The PDK used here is ASAP7 with modified .lib files: the timing, capacitance and power values were changed, while the .lef, .gds and wire RC files are unchanged. All results below are for the modified .lib, and differ from what the original PDK gives.

[src/rtl/shift_sequencer.sv]
// shift_sequencer: sequences one load cycle followed by a programmed number of
// shift cycles on the downstream 8-bit load/shift/ASR register. It collects every
// bit that leaves the register LSB into a parallel word and pulses done at the end.
module shift_sequencer #(
   parameter int WIDTH = 8,
   parameter int CNT_W = 4
) (
   input  logic             clk,
   input  logic             reset,
   input  logic             start,
   input  logic [WIDTH-1:0] load_value,
   input  logic [CNT_W-1:0] shift_count,
   input  logic             arith,
   input  logic             serial_in,
   output logic             load_n,
   output logic             shift,
   output logic             asr,
   output logic [WIDTH-1:0] load_data,
   output logic             busy,
   output logic             done,
   output logic [WIDTH-1:0] captured,
   output logic [CNT_W-1:0] shifts_done
);

   typedef enum logic [1:0] {
      ST_IDLE  = 2'd0,
      ST_LOAD  = 2'd1,
      ST_SHIFT = 2'd2,
      ST_DONE  = 2'd3
   } state_t;

   localparam logic [CNT_W-1:0] MAX_COUNT = CNT_W'(WIDTH);

   state_t           state_reg, state_next;
   logic [CNT_W-1:0] target_reg, target_next;
   logic             mode_reg, mode_next;
   logic [WIDTH-1:0] load_data_reg, load_data_next;
   logic [WIDTH-1:0] captured_reg, captured_next;
   logic [CNT_W-1:0] shifts_done_reg, shifts_done_next;
   logic             load_n_reg, load_n_next;
   logic             shift_reg, shift_next;
   logic             asr_reg, asr_next;
   logic             busy_reg, busy_next;
   logic             done_reg, done_next;

   logic             accept;
   logic             in_shift;
   logic [CNT_W-1:0] shifts_inc;

   assign accept     = (state_reg == ST_IDLE) && start;
   assign in_shift   = (state_reg == ST_SHIFT);
   assign shifts_inc = shifts_done_reg + CNT_W'(1);

   // Next-state logic plus the operation parameters latched on accept.
   always_comb begin
      state_next       = state_reg;
      target_next      = target_reg;
      mode_next        = mode_reg;
      load_data_next   = load_data_reg;
      shifts_done_next = shifts_done_reg;
      case (state_reg)
         ST_IDLE: begin
            if (start) begin
               state_next       = ST_LOAD;
               load_data_next   = load_value;
               target_next      = (shift_count > MAX_COUNT) ? MAX_COUNT : shift_count;
               mode_next        = arith;
               shifts_done_next = '0;
            end
         end
         ST_LOAD: begin
            state_next = (target_reg != '0) ? ST_SHIFT : ST_DONE;
         end
         ST_SHIFT: begin
            shifts_done_next = shifts_inc;
            if (shifts_inc == target_reg) begin
               state_next = ST_DONE;
            end
         end
         ST_DONE: begin
            state_next = ST_IDLE;
         end
         default: begin
            state_next = ST_IDLE;
         end
      endcase
   end

   // Register controls are decoded from the upcoming state and then registered,
   // so they come straight off flops and can never glitch.
   always_comb begin
      load_n_next = 1'b1;
      shift_next  = 1'b0;
      asr_next    = 1'b0;
      busy_next   = 1'b0;
      done_next   = 1'b0;
      case (state_next)
         ST_LOAD: begin
            load_n_next = 1'b0;
            busy_next   = 1'b1;
         end
         ST_SHIFT: begin
            shift_next = 1'b1;
            asr_next   = mode_next;
            busy_next  = 1'b1;
         end
         ST_DONE: begin
            done_next = 1'b1;
            busy_next = 1'b1;
         end
         default: begin
            load_n_next = 1'b1;
         end
      endcase
   end

   // Each captured bit is written only in the shift cycle whose index matches it.
   // That leaves every bit at or above the target at zero after the accept clear.
   generate
      for (genvar gi = 0; gi < WIDTH; gi++) begin : g_capture
         assign captured_next[gi] = accept ? 1'b0 :
                                    (in_shift && (shifts_done_reg == CNT_W'(gi))) ? serial_in :
                                    captured_reg[gi];
      end
   endgenerate

   // State and output registers; reset wins over any operation in flight.
   always_ff @(posedge clk) begin
      if (reset) begin
         state_reg       <= ST_IDLE;
         target_reg      <= '0;
         mode_reg        <= 1'b0;
         load_data_reg   <= '0;
         captured_reg    <= '0;
         shifts_done_reg <= '0;
         load_n_reg      <= 1'b1;
         shift_reg       <= 1'b0;
         asr_reg         <= 1'b0;
         busy_reg        <= 1'b0;
         done_reg        <= 1'b0;
      end else begin
         state_reg       <= state_next;
         target_reg      <= target_next;
         mode_reg        <= mode_next;
         load_data_reg   <= load_data_next;
         captured_reg    <= captured_next;
         shifts_done_reg <= shifts_done_next;
         load_n_reg      <= load_n_next;
         shift_reg       <= shift_next;
         asr_reg         <= asr_next;
         busy_reg        <= busy_next;
         done_reg        <= done_next;
      end
   end

   assign load_n      = load_n_reg;
   assign shift       = shift_reg;
   assign asr         = asr_reg;
   assign busy        = busy_reg;
   assign done        = done_reg;
   assign load_data   = load_data_reg;
   assign captured    = captured_reg;
   assign shifts_done = shifts_done_reg;

endmodule
[config.mk]
export PLATFORM = asap7
export DESIGN_NAME = shift_sequencer
export DESIGN_NICKNAME = d
export VERILOG_FILES = /design/src/rtl/shift_sequencer.sv
export SDC_FILE = /design/constraint.sdc
export NUM_CORES = 1
export LEC_CHECK = 0
export ABC_AREA = 1
export ABC_CLOCK_PERIOD_IN_PS = 570
export BUFFER_PORTS_ARGS = -buffer_cell BUFx2_ASAP7_75t_R
export CORE_MARGIN = 1
export CORE_UTILIZATION = 58
export CORNER = TC
export DETAILED_ROUTE_END_ITERATION = 8
export GPL_TIMING_DRIVEN = 0
export PLACE_DENSITY = 0.94
export SLEW_MARGIN = 0
export SYNTH_ARGS = -nofsm -noshare
export SYNTH_HDL_FRONTEND = slang
export SYNTH_SLANG_ARGS = --single-unit
export TC_NLDM_LIB_FILES = /design/modified/asap7sc7p5t_AO_RVT_TT_nldm_211120.lib /design/modified/asap7sc7p5t_INVBUF_RVT_TT_nldm_220122.lib /design/modified/asap7sc7p5t_OA_RVT_TT_nldm_211120.lib /design/modified/asap7sc7p5t_SIMPLE_RVT_TT_nldm_211120.lib /design/modified/asap7sc7p5t_SEQ_RVT_TT_nldm_220123.lib
[constraint.sdc]
# times in ps, capacitances in fF
create_clock -name clk -period 570 [get_ports clk]
set_input_delay 114 -clock clk [delete_from_list [all_inputs] [get_ports clk]]
set_output_delay 114 -clock clk [all_outputs]
set_load 1 [all_outputs]
[asap7_excerpts/config.mk]
# Some lines of asap7/config.mk
# The design's config.mk overrides what is set with ?=.
export DONT_USE_CELLS          = *x1p*_ASAP7* *xp*_ASAP7*
export DONT_USE_CELLS          += SDF* ICG*
export PLACE_DENSITY ?= 0.60
export MIN_ROUTING_LAYER       ?= M2
export MIN_CLK_ROUTING_LAYER   ?= M4
export MAX_ROUTING_LAYER       ?= M7
[asap7_excerpts/tech.lef]
# Some lines of asap7/lef/asap7_tech_1x_201209.lef
LAYER M2
  TYPE ROUTING ;
  DIRECTION HORIZONTAL ;
  WIDTH 0.018 ;
  PITCH 0.045 0.036 ;
END M2
LAYER M3
  TYPE ROUTING ;
  DIRECTION VERTICAL ;
  PITCH 0.036 ;
  WIDTH 0.018 ;
END M3
LAYER M4
  TYPE ROUTING ;
  DIRECTION HORIZONTAL ;
  PITCH 0.048 ;
  WIDTH 0.024 ;
END M4
LAYER M5
  TYPE ROUTING ;
  DIRECTION VERTICAL ;
  PITCH 0.048 ;
  WIDTH 0.024 ;
END M5
LAYER M6
  TYPE ROUTING ;
  DIRECTION HORIZONTAL ;
  PITCH 0.064 ;
  WIDTH 0.032 ;
END M6
LAYER M7
  TYPE ROUTING ;
  DIRECTION VERTICAL ;
  PITCH 0.064 ;
  WIDTH 0.032 ;
  TYPE ROUTING ;
  DIRECTION VERTICAL ;
END M7
# Some lines of asap7/lef/asap7sc7p5t_28_R_1x_220121a.lef
SITE asap7sc7p5t
  CLASS CORE ;
  SIZE 0.054 BY 0.270 ;
END asap7sc7p5t
[asap7_excerpts/setRC.tcl]
# Some lines of asap7/setRC.tcl
# kohm/um and fF/um, for estimates until the routed wires are extracted.
set_layer_rc -layer M2 -resistance 4.62311E-02 -capacitance 1.84542E-01
set_layer_rc -layer M3 -resistance 3.63251E-02 -capacitance 1.53955E-01
set_layer_rc -layer M4 -resistance 2.03083E-02 -capacitance 1.89434E-01
set_layer_rc -layer M5 -resistance 1.93005E-02 -capacitance 1.71593E-01
set_layer_rc -layer M6 -resistance 1.18619E-02 -capacitance 1.76146E-01
set_layer_rc -layer M7 -resistance 1.25311E-02 -capacitance 1.47030E-01
set_wire_rc -signal -resistance 3.23151E-02 -capacitance 1.73323E-01
set_wire_rc -clock -resistance 5.13971E-02 -capacitance 1.44549E-01
[asap7_excerpts/modified/cells.lib]
/* modified .lib (not the original values) */
/* Excerpt of the modified library that the flow read. It holds, for a selection of cell families,
   the type with the most total area after synthesis (run 1). Some cells of the worst setup path
   after layout (run 1) are included. Delay tables are given for some arcs of that path, cut to the
   rows and columns near its slews and loads. The other tables are samples, cut to their first index
   points. All files have the units and conditions of the first. Other cells, attributes and tables
   are omitted. */
/* /design/modified/asap7sc7p5t_AO_RVT_TT_nldm_211120.lib (modified) */
library (asap7sc7p5t_AO_RVT_TT_nldm_211120) {
  delay_model : table_lookup;
  capacitive_load_unit (1,ff);
  leakage_power_unit : "1pW";
  time_unit : "1ps";
  voltage_unit : "1V";
  nom_voltage : 0.7;
  lu_table_template (delay_template_7x7_x1) {
    variable_1 : input_net_transition;
    variable_2 : total_output_net_capacitance;
  }
  power_lut_template (power_template_7x7_x1) {
    variable_1 : input_transition_time;
    variable_2 : total_output_net_capacitance;
  }
  cell (AO22x1_ASAP7_75t_R) {
    area : 0.13122;
    leakage_power () {
      value : 186.447;
    }
    pin (Y) {
      direction : output;
      function : "(A1 * A2) + (B1 * B2)";
      max_capacitance : 46.08;
      timing () {
        related_pin : "A1";
        timing_sense : positive_unate;
        timing_type : combinational;
        cell_rise (delay_template_7x7_x1) {
          index_1 ("5, 10");
          index_2 ("0.72, 1.44");
          values ( \
            "32.9615, 38.5904", \
            "34.8184, 40.4431" \
          );
        }
      }
      internal_power () {
        related_pin : "B2";
        when : "(!A1 * !A2 * B1)";
        rise_power (power_template_7x7_x1) {
          index_1 ("5, 10, 20");
          index_2 ("0.72, 1.44");
          values ( \
            "0.151474, 0.157681", \
            "0.147343, 0.152917", \
            "0.140363, 0.144032" \
          );
        }
      }
    }
    pin (A1) {
      direction : input;
      capacitance : 0.36582;
    }
    pin (A2) {
      direction : input;
      capacitance : 0.400404;
    }
    pin (B1) {
      direction : input;
      capacitance : 0.388993;
    }
    pin (B2) {
      direction : input;
      capacitance : 0.414973;
    }
  }
}
/* /design/modified/asap7sc7p5t_INVBUF_RVT_TT_nldm_220122.lib (modified) */
library (asap7sc7p5t_INVBUF_RVT_TT_nldm_211120) {
  lu_table_template (delay_template_7x7_x1) {
    variable_1 : input_net_transition;
    variable_2 : total_output_net_capacitance;
  }
  power_lut_template (power_template_7x7_x1) {
    variable_1 : input_transition_time;
    variable_2 : total_output_net_capacitance;
  }
  cell (BUFx2_ASAP7_75t_R) {
    area : 0.0729;
    leakage_power () {
      value : 178.718;
    }
    pin (Y) {
      direction : output;
      function : "A";
      max_capacitance : 92.16;
      timing () {
        related_pin : "A";
        timing_sense : positive_unate;
        timing_type : combinational;
        cell_rise (delay_template_7x7_x1) {
          index_1 ("5, 10, 20, 40");
          index_2 ("1.44, 2.88");
          values ( \
            "22.9664, 27.4629", \
            "25.3772, 29.7792", \
            "29.7583, 34.1901", \
            "37.023, 41.5936" \
          );
        }
      }
    }
    pin (A) {
      direction : input;
      capacitance : 0.384681;
    }
  }
  cell (BUFx3_ASAP7_75t_R) {
    area : 0.08748;
    pin (Y) {
      direction : output;
      function : "A";
      max_capacitance : 92.16;
      timing () {
        related_pin : "A";
        timing_sense : positive_unate;
        timing_type : combinational;
        cell_fall (delay_template_7x7_x1) {
          index_1 ("10, 20, 40");
          index_2 ("2.88, 5.76, 11.52");
          values ( \
            "27.559, 32.5936, 41.5349", \
            "32.4768, 37.4836, 46.198", \
            "40.9472, 46.12, 55.0945" \
          );
        }
      }
    }
    pin (A) {
      direction : input;
      capacitance : 0.453305;
    }
  }
  cell (INVx1_ASAP7_75t_R) {
    area : 0.04374;
    leakage_power () {
      value : 85.9468;
    }
    pin (Y) {
      direction : output;
      function : "!A";
      max_capacitance : 46.08;
      internal_power () {
        related_pin : "A";
        rise_power (power_template_7x7_x1) {
          index_1 ("5, 10, 20");
          index_2 ("0.72, 1.44, 2.88");
          values ( \
            "0.15197, 0.155946, 0.158632", \
            "0.145296, 0.149047, 0.150196", \
            "0.142956, 0.145327, 0.150041" \
          );
        }
      }
    }
    pin (A) {
      direction : input;
      capacitance : 0.409152;
    }
  }
  cell (INVx3_ASAP7_75t_R) {
    area : 0.0729;
    pin (Y) {
      direction : output;
      function : "!A";
      max_capacitance : 92.16;
      timing () {
        related_pin : "A";
        timing_sense : negative_unate;
        timing_type : combinational;
        cell_rise (delay_template_7x7_x1) {
          index_1 ("20, 40, 80");
          index_2 ("1.44, 2.88, 5.76");
          values ( \
            "8.28447, 10.7212, 14.5273", \
            "11.0254, 14.5201, 19.7237", \
            "14.8023, 19.6323, 26.7834" \
          );
        }
      }
    }
    pin (A) {
      direction : input;
      capacitance : 1.16613;
    }
  }
}
/* /design/modified/asap7sc7p5t_OA_RVT_TT_nldm_211120.lib (modified) */
library (asap7sc7p5t_OA_RVT_TT_nldm_211120) {
  lu_table_template (delay_template_7x7_x1) {
    variable_1 : input_net_transition;
    variable_2 : total_output_net_capacitance;
  }
  cell (OA21x2_ASAP7_75t_R) {
    area : 0.10206;
    leakage_power () {
      value : 284.515;
    }
    pin (Y) {
      direction : output;
      function : "(A1 * B) + (A2 * B)";
      max_capacitance : 92.16;
      timing () {
        related_pin : "A1";
        timing_sense : positive_unate;
        timing_type : combinational;
        cell_rise (delay_template_7x7_x1) {
          index_1 ("5, 10");
          index_2 ("1.44, 2.88, 5.76");
          values ( \
            "28.8178, 33.8564, 42.6017", \
            "30.8957, 35.9309, 44.6653" \
          );
        }
      }
    }
    pin (A1) {
      direction : input;
      capacitance : 0.371638;
    }
    pin (A2) {
      direction : input;
      capacitance : 0.391877;
    }
    pin (B) {
      direction : input;
      capacitance : 0.383678;
    }
  }
}
/* /design/modified/asap7sc7p5t_SIMPLE_RVT_TT_nldm_211120.lib (modified) */
library (asap7sc7p5t_SIMPLE_RVT_TT_nldm_211120) {
  lu_table_template (delay_template_7x7_x1) {
    variable_1 : input_net_transition;
    variable_2 : total_output_net_capacitance;
  }
  cell (AND2x2_ASAP7_75t_R) {
    area : 0.08748;
    leakage_power () {
      value : 269.615;
    }
    pin (Y) {
      direction : output;
      function : "(A * B)";
      max_capacitance : 92.16;
      timing () {
        related_pin : "A";
        timing_sense : positive_unate;
        timing_type : combinational;
        cell_rise (delay_template_7x7_x1) {
          index_1 ("5, 10");
          index_2 ("1.44, 2.88");
          values ( \
            "17.267, 20.451", \
            "18.3433, 21.5178" \
          );
        }
      }
    }
    pin (A) {
      direction : input;
      capacitance : 0.454326;
    }
    pin (B) {
      direction : input;
      capacitance : 0.494743;
    }
  }
  cell (NAND2x2_ASAP7_75t_R) {
    area : 0.1458;
    leakage_power () {
      value : 251.81;
    }
    pin (Y) {
      direction : output;
      function : "(!A) + (!B)";
      max_capacitance : 92.16;
      timing () {
        related_pin : "A";
        timing_sense : negative_unate;
        timing_type : combinational;
        cell_rise (delay_template_7x7_x1) {
          index_1 ("5, 10, 20");
          index_2 ("1.44, 2.88, 5.76");
          values ( \
            "10.2049, 13.2107, 18.8689", \
            "11.8815, 14.8462, 20.6811", \
            "15.4896, 18.5031, 24.2905" \
          );
        }
      }
    }
    pin (A) {
      direction : input;
      capacitance : 1.65296;
    }
    pin (B) {
      direction : input;
      capacitance : 1.75399;
    }
  }
  cell (NOR2x1_ASAP7_75t_R) {
    area : 0.08748;
    leakage_power () {
      value : 86.1659;
    }
    pin (Y) {
      direction : output;
      function : "(!A * !B)";
      max_capacitance : 46.08;
      timing () {
        related_pin : "A";
        timing_sense : negative_unate;
        timing_type : combinational;
        cell_rise (delay_template_7x7_x1) {
          index_1 ("5, 10, 20");
          index_2 ("0.72, 1.44, 2.88");
          values ( \
            "11.4902, 14.9637, 21.8065", \
            "13.3517, 16.8526, 23.731", \
            "16.3073, 20.2029, 27.1182" \
          );
        }
      }
    }
    pin (A) {
      direction : input;
      capacitance : 0.700952;
    }
    pin (B) {
      direction : input;
      capacitance : 0.712026;
    }
  }
  cell (OR2x2_ASAP7_75t_R) {
    area : 0.08748;
    leakage_power () {
      value : 178.721;
    }
    pin (Y) {
      direction : output;
      function : "(A) + (B)";
      max_capacitance : 92.16;
      timing () {
        related_pin : "A";
        timing_sense : positive_unate;
        timing_type : combinational;
        cell_rise (delay_template_7x7_x1) {
          index_1 ("5, 10");
          index_2 ("1.44, 2.88, 5.76");
          values ( \
            "17.3818, 20.5512, 26.221", \
            "19.0391, 22.2236, 27.8959" \
          );
        }
      }
    }
    pin (A) {
      direction : input;
      capacitance : 0.50165;
    }
    pin (B) {
      direction : input;
      capacitance : 0.515556;
    }
  }
}
/* /design/modified/asap7sc7p5t_SEQ_RVT_TT_nldm_220123.lib (modified) */
library (asap7sc7p5t_SEQ_RVT_TT_nldm_220123) {
  lu_table_template (delay_template_7x7) {
    variable_1 : input_net_transition;
    variable_2 : total_output_net_capacitance;
  }
  power_lut_template (passive_power_template_7x1) {
    variable_1 : input_transition_time;
  }
  cell (DFFHQNx1_ASAP7_75t_R) {
    area : 0.2916;
    leakage_power () {
      value : 379.066;
    }
    pin (QN) {
      direction : output;
      function : "IQN";
      max_capacitance : 46.08;
      timing () {
        related_pin : "CLK";
        timing_sense : non_unate;
        timing_type : rising_edge;
        cell_fall (delay_template_7x7) {
          index_1 ("10, 20, 40");
          index_2 ("0.72, 1.44, 2.88");
          values ( \
            "46.6639, 51.8428, 60.0763", \
            "49.9026, 55.083, 63.3148", \
            "55.4839, 60.6562, 68.8863" \
          );
        }
      }
    }
    pin (CLK) {
      direction : input;
      capacitance : 0.474736;
      internal_power () {
        when : "(!D * !QN)";
        fall_power (passive_power_template_7x1) {
          index_1 ("5, 10, 20");
          values ( \
            "0.717296, 0.713006, 0.705632" \
          );
        }
      }
    }
    pin (D) {
      direction : input;
      capacitance : 0.558822;
    }
    ff (IQN,IQNN) {
      clocked_on : "CLK";
      next_state : "!D";
    }
  }
}
The following results are with the modified .lib, not the original.
=== Word-level counts from Yosys, hierarchy flattened ===
Cells that the tools add are included.

* Flip-flop bits (word level): 32
* Input port bits: 17
* Output and inout bits: 25
* Logic and storage cells: 67

* Add/sub/neg operators: 1
* $lt $le $gt $ge: 1
* Equal/unequal tests: 15
* Mux-type cells: 13
* Bitwise operators: 1
* Reductions and logical operators: 18

{| class="wikitable"
|+ Operator list
! operator !! number
|-
| 4-bit by 3-bit equality test with 1-bit output (second input constant) || 4
|-
| 1-bit logical AND || 9
|-
| 2-bit equality test (second input constant) || 4
|-
| 4-bit by 2-bit equality test with 1-bit output (second input constant) || 2
|-
| 4-bit two-way mux || 2
|-
| 2-bit case mux with 4 select lines || 1
|-
| 4-bit case mux with 2 select lines || 1
|-
| 1-bit two-way mux || 7
|-
| 4-bit by 1-bit adder with 4-bit output (second input constant) || 1
|-
| 2-bit by 1-bit equality test with 1-bit output (second input constant) || 2
|-
| 4-bit by 1-bit equality test with 1-bit output (second input constant) || 1
|-
| 4-bit equality test || 1
|-
| 4-bit greater-than comparator (second input constant) || 1
|-
| 4-bit logical NOT || 1
|-
| 2-bit two-way mux || 2
|-
| 2-bit AND reduction || 2
|-
| 4-bit nonzero test || 1
|-
| 2-bit OR reduction || 2
|-
| 3-bit OR reduction || 1
|-
| 2-bit logical NOT || 1
|-
| 2-bit != test (second input constant) || 1
|-
| 2-bit nonzero test || 1
|-
| 1-bit inverter || 1
|}

=== Depth between registers and ports, before layout ===
Gate-level depths: netlist (run 1).

* Depth after elaboration: 7
* Depth in mapped cells: 9
* Depth with buffers taken out: 8

=== Worst setup path after synthesis (run 1) ===
No wires, ideal clock.

* Path type: input to register
* Start: in reset
* End: reg captured_reg[3] (netlist: captured[3])
* Library setup time: 17.4 ps
* Arrival time: 271.6 ps
* Required time: 552.6 ps
* Path slack: 281.0 ps
* Stages: 6
* Buffers on the path: 3
* Path through: BUFx2 > NOR2x1 > BUFx3 > OA21x2 > OA21x2 > BUFx3

* Longest elaborated chain between the ends: 1

{| class="wikitable"
|+ RTL lines
! item !! RTL line !! source
|-
| start, declared || 9 || <nowiki>input logic reset,</nowiki>
|-
| 2-bit OR reduction (no source line) || - ||
|-
| end signal, assigned || 146 || <nowiki>captured_reg <= captured_next;</nowiki>
|-
| end, declared || 38 || <nowiki>logic [WIDTH-1:0] captured_reg, captured_next;</nowiki>
|}

Every way passes these cells.
A chain may end at the register's enable or synchronous reset.

=== Worst setup path after layout (run 1) ===
* Start: reg shifts_done_reg[2] (netlist: shifts_done[2])
* End: out shifts_done[2]

{| class="wikitable"
|+ RTL lines
! item !! RTL line !! source
|-
| start, declared || 39 || <nowiki>logic [CNT_W-1:0] shifts_done_reg, shifts_done_next;</nowiki>
|-
| start signal, assigned || 147 || <nowiki>shifts_done_reg <= shifts_done_next;</nowiki>
|-
| end, declared || 22 || <nowiki>output logic [CNT_W-1:0] shifts_done</nowiki>
|}

No word-level cell between the ends.

=== Use of the excerpt's cells after synthesis (run 1) ===
{| class="wikitable"
|+ Instances and area
! cell type !! number !! total area (sq um)
|-
| DFFHQNx1 || 32 || 9.331
|-
| AO22x1 || 13 || 1.706
|-
| INVx1 || 38 || 1.662
|-
| NAND2x2 || 9 || 1.312
|-
| NOR2x1 || 14 || 1.225
|-
| AND2x2 || 13 || 1.137
|-
| OA21x2 || 10 || 1.021
|-
| BUFx2 || 9 || 0.656
|-
| BUFx3 || 5 || 0.437
|-
| INVx3 || 3 || 0.219
|-
| OR2x2 || 1 || 0.087
|-
| other types (12) || 38 || 4.359
|-
| total || 185 || 23.153
|}

=== Cell delays on the worst setup path of the routed design (run 1) ===
Loads are pin plus wire capacitance. Wire resistance can move a delay away from a plain table lookup.

* Path type: register to output
* Launch clock arrival: 65.3 ps

{| class="wikitable"
|+ Arc by arc
! cell type !! pins !! edges !! input wire delay (ps) !! input slew (ps) !! load (fF) !! arc delay (ps) !! output arrival (ps)
|-
| DFFHQNx1 || CLK->QN || rise->fall || 0.0 || 39.6 || 0.58 || 54.3 || 119.6
|-
| BUFx3 || A->Y || fall->fall || 0.0 || 16.9 || 5.66 || 35.6 || 155.2
|-
| INVx3 || A->Y || fall->rise || 0.6 || 23.8 || 5.63 || 15.1 || 170.9
|-
| BUFx2 || A->Y || rise->rise || 0.4 || 19.1 || 1.34 || 29.0 || 200.3
|}

* Arrival time: 200.4 ps
* Required time: 456.0 ps
* Path slack: 255.6 ps

The following results are with the modified .lib, not the original.
==> impl_results.md, run 1 <==
- Status: completed
- Pre-CTS WS: 252 ps
- Placed cells: 271
- Final setup viols: 0
- Reg-to-Reg End: captured[7]$_SDFFE_PP0P_
- Startpoint Class: register
- FF-to-FF setup slack: 320 ps
- Post-synth top area cell: DFFHQNx1
- WL final: 367 um
- Reg clk slew, reported paths: 40 ps
- Largest net degree at the start of global routing: 11
- I/O pins: 42
- DIE AREA: 69.2 um^2
- Initial Utilization: 59.5%
- Slew margin rel.: 81.7%
- Synthesized cell area: 23.2 um^2
- Hold Path End: state_reg[0]$_SDFF_PP0_
- Final setup margin: 256 ps
- Post-DP HPWL: 308 um
- Area grow syn2layout: 22.7%
- Finished Layout Cells: 279
- Post-synth top area share: 40.3%
- Post-cts sizing count: 0
- Worst r2r src: state_reg[0]$_SDFF_PP0_
- Synth cell types: 23
- Yosys Warn Count: 1
- Final period util: 55.2%
- GRT Total Usage: 7.05%
- Max-Cap Viols: 0
- Drt first pass iters: 2
- Worst endpoint required time: 456 ps
- Row cnt: 23
- Gate Count Post-Synth: 185
- WL M3: 172 um
- M4 WL: 42 um
- CTS tree: done
- Synth Register Bits: 32
- Via count: 1547
- Clk sink count: 32
- CTS max path bufs: 2
- Tightest Pin Transition: 58.4 ps
- Htree depth: 2
- Crit path from: shifts_done[2]$_SDFFE_PP0P_
- VDD IR max: 2.62 mV
- Hold path cells: 2
- Hold-fix buffers, CTS: 0
- Final number of max-transition violations: 0
- Hold Crit Class: in -> reg
- Fin area: 28.4 um^2
- Final hold violations: 0
- Die Y: 8.32 um
- Fmax: 3.18 GHz
- Clock Latency Late Sink: 66 ps
- Syn Area/Cell: 0.125 um^2
- Clk_skew: 5.00 ps
- Setup Buffers After CTS: 0
- Crit. End Element: output port
- Pleak: 41.2 nW
- NumNets Final: 249
- Root Driver: BUFx2
- Fillers: 202
- Area of the core: 38.9 um^2
- Via/cell ratio: 5.54
- Wl on M2: 132 um
- WS Path Type: reg -> out
- Routability cong.: 0.504
- Min-delay src: reset
- IO Port Bufs: 40
- Placed cell areas: 27.4 um^2
- GRT overflow: 0
- First-pass GRT wire length: 622 um
- Syn_nets: 202
- Share of cells above drive strength 1: 44.2%
- Initial DRC count: 6
- Avg WL per Cell: 1.32 um
- TritonCTS Buffers: 5
- Worst EP arrival: 200 ps
- Pwr Density: 6100 nW/um^2
- Seq/Total Area, Yosys: 40.3%
- Crit-path max FO: 7
- RSZ-0062 raised after global routing: no
- Width of the die: 8.32 um
- Vias in the first global route: 1551
- ANT cells: 0
- Synth top area cells: DFFHQNx1, AO22x1, INVx1
- ANT nets after route: 0
- Fin Setup TNS: 0 ps
- Post-route DRC: 0
- R2R cell count: 6
- Post-route minimum period: 314 ps
routing by layer:
| metal | global-route usage (%) | part of all wire [%] |
|---|---|---|
| M4 | 4.21 | 11 |
| M7 | 0 | 0 |
| M6 | 0 | 0 |
| M5 | 2.88 | 5.2 |
| M2 | 13.0 | 36 |
| M3 | 14.4 | 47 |
cell families (layout without fill, tap and decap cells):
| logic type | Yosys count | count (layout) | share of synthesized area [%] |
|---|---|---|---|
| buf+inv | 57 | 105 | 14.1 |
| flops | 32 | 32 | 40.3 |
| compound gates | 32 | 32 | 16.2 |
| simple gates | 64 | 64 | 29.4 |
cell usage in the layout, fill, tap and decap left out, types with 5 or more instances in the layout:
cell type  count
NAND3x1        5
BUFx2         54
DFFHQNx1      32
OA21x2        10
BUFx3          5
NAND2x1        6
AND2x2        13
INVx1         38
AO22x1        13
AND4x1         6
NAND2x2        9
NOR2x1        14
worst max-delay path by stage:
stage	end	slack [ps]	depth (start not counted)
final	shifts_done[2]	256	3
after global routing	shifts_done[2]	246	3
after detailed placement	captured[7]$_SDFFE_PP0P_	252	7
after CTS	shifts_done[2]	253	3
after floorplan	captured[3]$_SDFFE_PP0P_	281	6
after global placement	captured[7]$_SDFFE_PP0P_	253	7
per-stage QoR:
stage	total power [mW]	utilization [%]	hold WS [ps]
after floorplan	0.116	-	76.3
after global placement	0.124	70.5	73.7
after detailed placement	0.125	70.5	74.6
after CTS	0.175	73.1	66.1
after global routing	0.177	73.1	64.5
final	0.173	73.1	68.6
Yosys cell counts (all sizes together):
library cell	number
AO22	13
AND5	3
BUF	16
OAI22	2
AO21	3
AND4	7
OA21	10
NOR2	16
NAND2	15
AND2	13
INV	41
DFFHQN	32
OR2	1
NAND3	5
AND3	4
OAI21	2
AOI21	2
critical path: stages (launching register included):
cell and delay (ps):
DFFHQNx1 54, BUFx3 36, INVx3 15, BUFx2 29
final cells by class:
type,instances,area [um^2],share of cell area (%)
Timing Repair Buffer,40,2.92,10.3
Tap cell,46,1.34,4.72
Sequential cell,32,9.33,32.8
Clock inverter,1,0.321,1.13
Clock buffer,7,0.685,2.41
Multi-Input combinational cell,96,10.6,37.1
Inverter,41,1.88,6.62
Buffer,16,1.39,4.87
where the power goes:
part	internal (mW)	switching [mW]	leakage, nW
combinational	0.0160	0.0125	28.2
clock	0.0309	0.0219	1.29
sequential	0.0903	0.00178	11.7
total	0.137	0.0361	41.2
No activity file was read; power rests on OpenSTA's default activity.
==> run 2, diff against run 1 <==
--- a/config.mk
+++ b/config.mk
@@ -6,14 +6,14 @@
 export NUM_CORES = 1
 export LEC_CHECK = 0
 export ABC_AREA = 1
-export ABC_CLOCK_PERIOD_IN_PS = 570
+export ABC_CLOCK_PERIOD_IN_PS = 310
 export BUFFER_PORTS_ARGS = -buffer_cell BUFx2_ASAP7_75t_R
 export CORE_MARGIN = 1
-export CORE_UTILIZATION = 58
+export CORE_UTILIZATION = 54
 export CORNER = TC
 export DETAILED_ROUTE_END_ITERATION = 8
 export GPL_TIMING_DRIVEN = 0
-export PLACE_DENSITY = 0.94
+export PLACE_DENSITY = 0.89
 export SLEW_MARGIN = 0
 export SYNTH_ARGS = -nofsm -noshare
 export SYNTH_HDL_FRONTEND = slang
==> constraint.sdc (replaced) <==
# times in ps, capacitances in fF
create_clock -name clk -period 310 [get_ports clk]
set_input_delay 62 -clock clk [delete_from_list [all_inputs] [get_ports clk]]
set_output_delay 62 -clock clk [all_outputs]
set_load 1 [all_outputs]
The following results are with the modified .lib, not the original.
==> run 2 against run 1 <==
Net effect: die area is 5.6% higher; clock-buffer cell count unchanged; worst setup slack worse by 210 ps; total power up 84%; global-route usage shrank 0.11 points; final cell count unchanged; design area did not move; register-to-register slack got worse by 260 ps; utilization decreased by 2.4 points.
==> impl_results.md, run 2 (synthesis gave the netlist of run 1 again) <==
- Status: completed
- Area grow syn2layout: 22.7%
- Area of the core: 40.2 um^2
- CTS tree: done
- Crit. End Element: output port
- Die Y: 8.55 um
- Crit-path max FO: 7
- Largest net degree at the start of global routing: 11
- Pleak: 41.2 nW
- Slew margin rel.: 80.4%
- Final setup viols: 0
- Most common cell after layout, fill and taps aside: BUFx2
- Critical Path, Cell by Cell: BUFx3 -> INVx3 -> BUFx2
- Post-DP HPWL: 306 um
- IO Port Bufs: 40
- Fin area: 28.4 um^2
- Vias in the first global route: 1535
- Initial Utilization: 57.5%
- Reg clk slew, reported paths: 40 ps
- VDD IR max: 4.59 mV
- Critical-path top delay cell: DFFHQNx1
- Clk_skew: 5.48 ps
- Max-Cap Viols: 0
- Root Driver: BUFx2
- CTS max path bufs: 2
- ANT cells: 0
- Fmax: 3.78 GHz
- Startpoint Class: register
- First-pass GRT wire length: 622 um
- Crit path buf inv count: 3
- Drt first pass iters: 3
- Initial DRC count: 15
- GRT Total Usage: 6.94%
- I/O pins: 42
- Setup Buffers After CTS: 0
- Post-cts sizing count: 0
- Hold Crit Class: in -> reg
- Placed cell areas: 27.4 um^2
- Hold-fix buffers, CTS: 0
- Fin Setup TNS: 0 ps
- Final number of max-transition violations: 0
- Fillers: 209
- GRT overflow: 0
- Worst EP arrival: 202 ps
- Final hold violations: 0
- ANT nets after route: 0
- WS Path Type: reg -> out
- TritonCTS Buffers: 5
- WL final: 369 um
- Via/cell ratio: 5.62
- Clk sink count: 32
- NumNets Final: 249
- Post-route DRC: 0
- Pwr Density: 11200 nW/um^2
- Share of cells above drive strength 1: 44.2%
- M4 WL: 44 um
- Final period util: 85.2%
- Crit-path max cell delay: 55 ps
- Clock Latency Late Sink: 67 ps
- Tightest Pin Transition: 62.8 ps
- Row cnt: 23
- WL M3: 176 um
- Most frequent cells in the layout: BUFx2, INVx1, DFFHQNx1
- Worst path top cell family by delay: buffers and inverters
- Avg WL per Cell: 1.32 um
- Routability cong.: 0.508
- RSZ-0062 raised after global routing: no
- Post-route minimum period: 264 ps
- Wl on M2: 134 um
- Htree depth: 2
- Width of the die: 8.55 um
- Via count: 1569
- Worst endpoint required time: 248 ps
- DIE AREA: 73.1 um^2
[run 2: cell counts in the layout (fill, tap and decap cells not counted)]
Identical to the previous run, type by type.
[run 2: path summary, 6_finish.rpt]
| kind | start | to | slack [ps] | cells past startpoint |
|---|---|---|---|---|
| min | reset | state_reg[0]$_SDFF_PP0_ | 16 | 2 |
| max | shifts_done[2]$_SDFFE_PP0P_ | shifts_done[2] | 46 | 3 |
| max reg2reg | state_reg[0]$_SDFF_PP0_ | captured[3]$_SDFFE_PP0P_ | 56 | 6 |
| min reg2reg | load_data[5]$_SDFFE_PP0P_ | load_data[5]$_SDFFE_PP0P_ | 73 | 2 |
[run 2: report_power, final]
part           internal [mW]  total (mW)  leakage [nW]  switching (mW)
Combinational         0.0295      0.0524          28.2          0.0229
Clock                 0.0568      0.0973          1.29          0.0405
Sequential             0.166       0.169          11.7         0.00317
[run 2: cell type report]
type / instances / area (um^2) / area share [%]
multi-input cells: 96 / 10.6 / 37.1
clock buffers: 7 / 0.685 / 2.41
repair buffers: 40 / 2.92 / 10.3
inverters: 41 / 1.88 / 6.62
clock inverters: 1 / 0.321 / 1.13
plain buffers: 16 / 1.39 / 4.87
flip-flops and latches: 32 / 9.33 / 32.8
well taps: 46 / 1.34 / 4.72
[run 2: per-layer routing]
metal  track usage [%]  vias up  part of all wire [%]
M7                   0        -                     0
M4                3.84       21                    12
M2                13.5      807                    36
M1                   -      670                     -
M3                14.1       71                    48
M5                2.60        0                   3.8
M6                   0        0                     0
[run 2: metrics by stage]
stage          power [mW]  worst slack [ps]  instances  utilization (%)  hold WS (ps)
2_1_floorplan       0.213              73.0        185                -          76.3
3_3_place_gp        0.228              44.2        271             68.1          73.6
3_5_place_dp        0.229              40.7        271             68.1          73.6
4_1_cts             0.321              41.7        279             70.6          13.4
5_1_grt             0.328              34.0        279             70.6          12.4
6_report            0.319              45.7        279             70.6          15.7
==> run 3, diff against run 2 <==
--- a/config.mk
+++ b/config.mk
@@ -13,6 +13,7 @@
 export CORNER = TC
 export DETAILED_ROUTE_END_ITERATION = 8
 export GPL_TIMING_DRIVEN = 0
+export MAX_ROUTING_LAYER = M5
 export PLACE_DENSITY = 0.89
 export SLEW_MARGIN = 0
 export SYNTH_ARGS = -nofsm -noshare
The following results are with the modified .lib, not the original.
==> run 3 against run 2 <==
Net effect: critical path depth stayed put; utilization unchanged; clock power barely moved; final cell count unchanged; sequential power barely moved; register-to-register slack hardly changed; non-clock buffer count did not move; wire length unchanged; die area stayed put.
==> impl_results.md, run 3 (synthesis gave the netlist of run 1 again) <==
- Status: completed
- Final number of max-transition violations: 0
- VDD IR max: 4.59 mV
- Avg WL per Cell: 1.32 um
- Largest net degree at the start of global routing: 11
- Area of the core: 40.2 um^2
- Fmax: 3.78 GHz
- Width of the die: 8.55 um
- Initial DRC count: 19
- Row cnt: 23
- Most common cell after layout, fill and taps aside: BUFx2
- Vias in the first global route: 1537
- Hold-fix buffers, CTS: 0
- Worst EP arrival: 203 ps
- Clk sink count: 32
- Worst r2r src: state_reg[0]$_SDFF_PP0_
- CTS max path bufs: 2
- Worst endpoint required time: 248 ps
- ANT cells: 0
- Finished Layout Cells: 279
- Via/cell ratio: 5.68
- Min-delay src: reset
- Hold Crit Class: in -> reg
- Clock Latency Late Sink: 67 ps
- WL final: 369 um
- GRT Total Usage: 9.05%
- Final period util: 85.4%
- Crit. End Element: output port
- Initial Utilization: 57.5%
- Fin Setup TNS: 0 ps
- NumNets Final: 249
- Post-route DRC: 0
- Via count: 1586
- Share of cells above drive strength 1: 44.2%
- Crit-path max FO: 7
- Clk_skew: 5.27 ps
- GRT overflow: 0
- Slew margin rel.: 80.3%
- ANT nets after route: 0
- DIE AREA: 73.1 um^2
- Power Total: 0.319 mW
- R2R cell count: 6
- FF-to-FF setup slack: 57 ps
- Drt first pass iters: 3
- Hold path cells: 2
- Die Y: 8.55 um
- Final setup viols: 0
- Most frequent cells in the layout: BUFx2, INVx1, DFFHQNx1
- Reg clk slew, reported paths: 40 ps
- Post-DP HPWL: 306 um
- Htree depth: 2
- Setup Buffers After CTS: 0
- RSZ-0062 raised after global routing: no
- Tightest Pin Transition: 63.1 ps
- Post-route minimum period: 265 ps
- Root Driver: BUFx2
- Pleak: 41.2 nW
- Crit-path max cell delay: 55 ps
- TritonCTS Buffers: 5
- Final hold violations: 0
- Pwr Density: 11200 nW/um^2
- First-pass GRT wire length: 619 um
- WS Path Type: reg -> out
- Reg-to-Reg End: captured[3]$_SDFFE_PP0P_
- I/O pins: 42
- Routability cong.: 0.534
- CTS tree: done
- Placed cells: 271
- Hold Path End: state_reg[0]$_SDFF_PP0_
- Critical-path top delay cell: DFFHQNx1
- IO Port Bufs: 40
- Post-cts sizing count: 0
- Critical Path, Cell by Cell: BUFx3 -> INVx3 -> BUFx2
- Max-Cap Viols: 0
- Area grow syn2layout: 22.7%
- Startpoint Class: register
==> run 3: cell counts in the layout (fill, tap and decap cells not counted) <==
Identical to the previous run, type by type.
==> run 3: where the power goes <==
group / internal [mW] / total, mW / switching [mW] / leakage (nW)
Combinational: 0.0295 / 0.0523 / 0.0228 / 28.2
Sequential: 0.166 / 0.169 / 0.00316 / 11.7
Clock: 0.0568 / 0.0974 / 0.0406 / 1.29
==> run 3: worst max-delay path: cells and delay by family, from the launching register on <==
| family | cells | cell delay [ps] |
|---|---|---|
| buffers and inverters | 3 | 81 |
| DFF | 1 | 55 |
==> run 3: layer usage <==
metal	vias up	track usage (%)	share of wire, %	wire length [um]
M1	670	-	-	-
M2	823	13.9	38	141
M3	72	14.3	48	176
M4	21	3.19	10	37
M5	0	2.48	3.5	13
M6	0	-	0	0
M7	-	-	0	0
==> run 3: worst max-delay path by stage <==
stage | cells past startpoint | endpoint | startpoint | slack (ps)
finish | 3 | shifts_done[2] | shifts_done[2]$_SDFFE_PP0P_ | 45
global route | 3 | shifts_done[2] | shifts_done[2]$_SDFFE_PP0P_ | 34
CTS | 3 | shifts_done[2] | shifts_done[2]$_SDFFE_PP0P_ | 42
detailed placement | 7 | captured[7]$_SDFFE_PP0P_ | start | 41
global placement | 7 | captured[3]$_SDFFE_PP0P_ | start | 44
floorplan | 6 | captured[3]$_SDFFE_PP0P_ | reset | 73
==> run 3: cell type report <==
class / count / area, um^2
fillers: 209 / 11.8
multi-input cells: 96 / 10.6
flip-flops and latches: 32 / 9.33
repair buffers: 40 / 2.92
inverters: 41 / 1.88
plain buffers: 16 / 1.39
well taps: 46 / 1.34
clock buffers: 7 / 0.685
clock inverters: 1 / 0.321
==> run 3: stage by stage <==
step | instance area [um^2] | worst slack (ps) | hold WS (ps) | utilization [%]
2_1_floorplan | 23.2 | 73.0 | 76.3 | -
3_3_place_gp | 27.4 | 44.2 | 73.6 | 68.1
3_5_place_dp | 27.4 | 40.7 | 73.6 | 68.1
4_1_cts | 28.4 | 41.7 | 13.4 | 70.6
5_1_grt | 28.4 | 34.2 | 12.7 | 70.6
6_report | 28.4 | 45.3 | 16.1 | 70.6
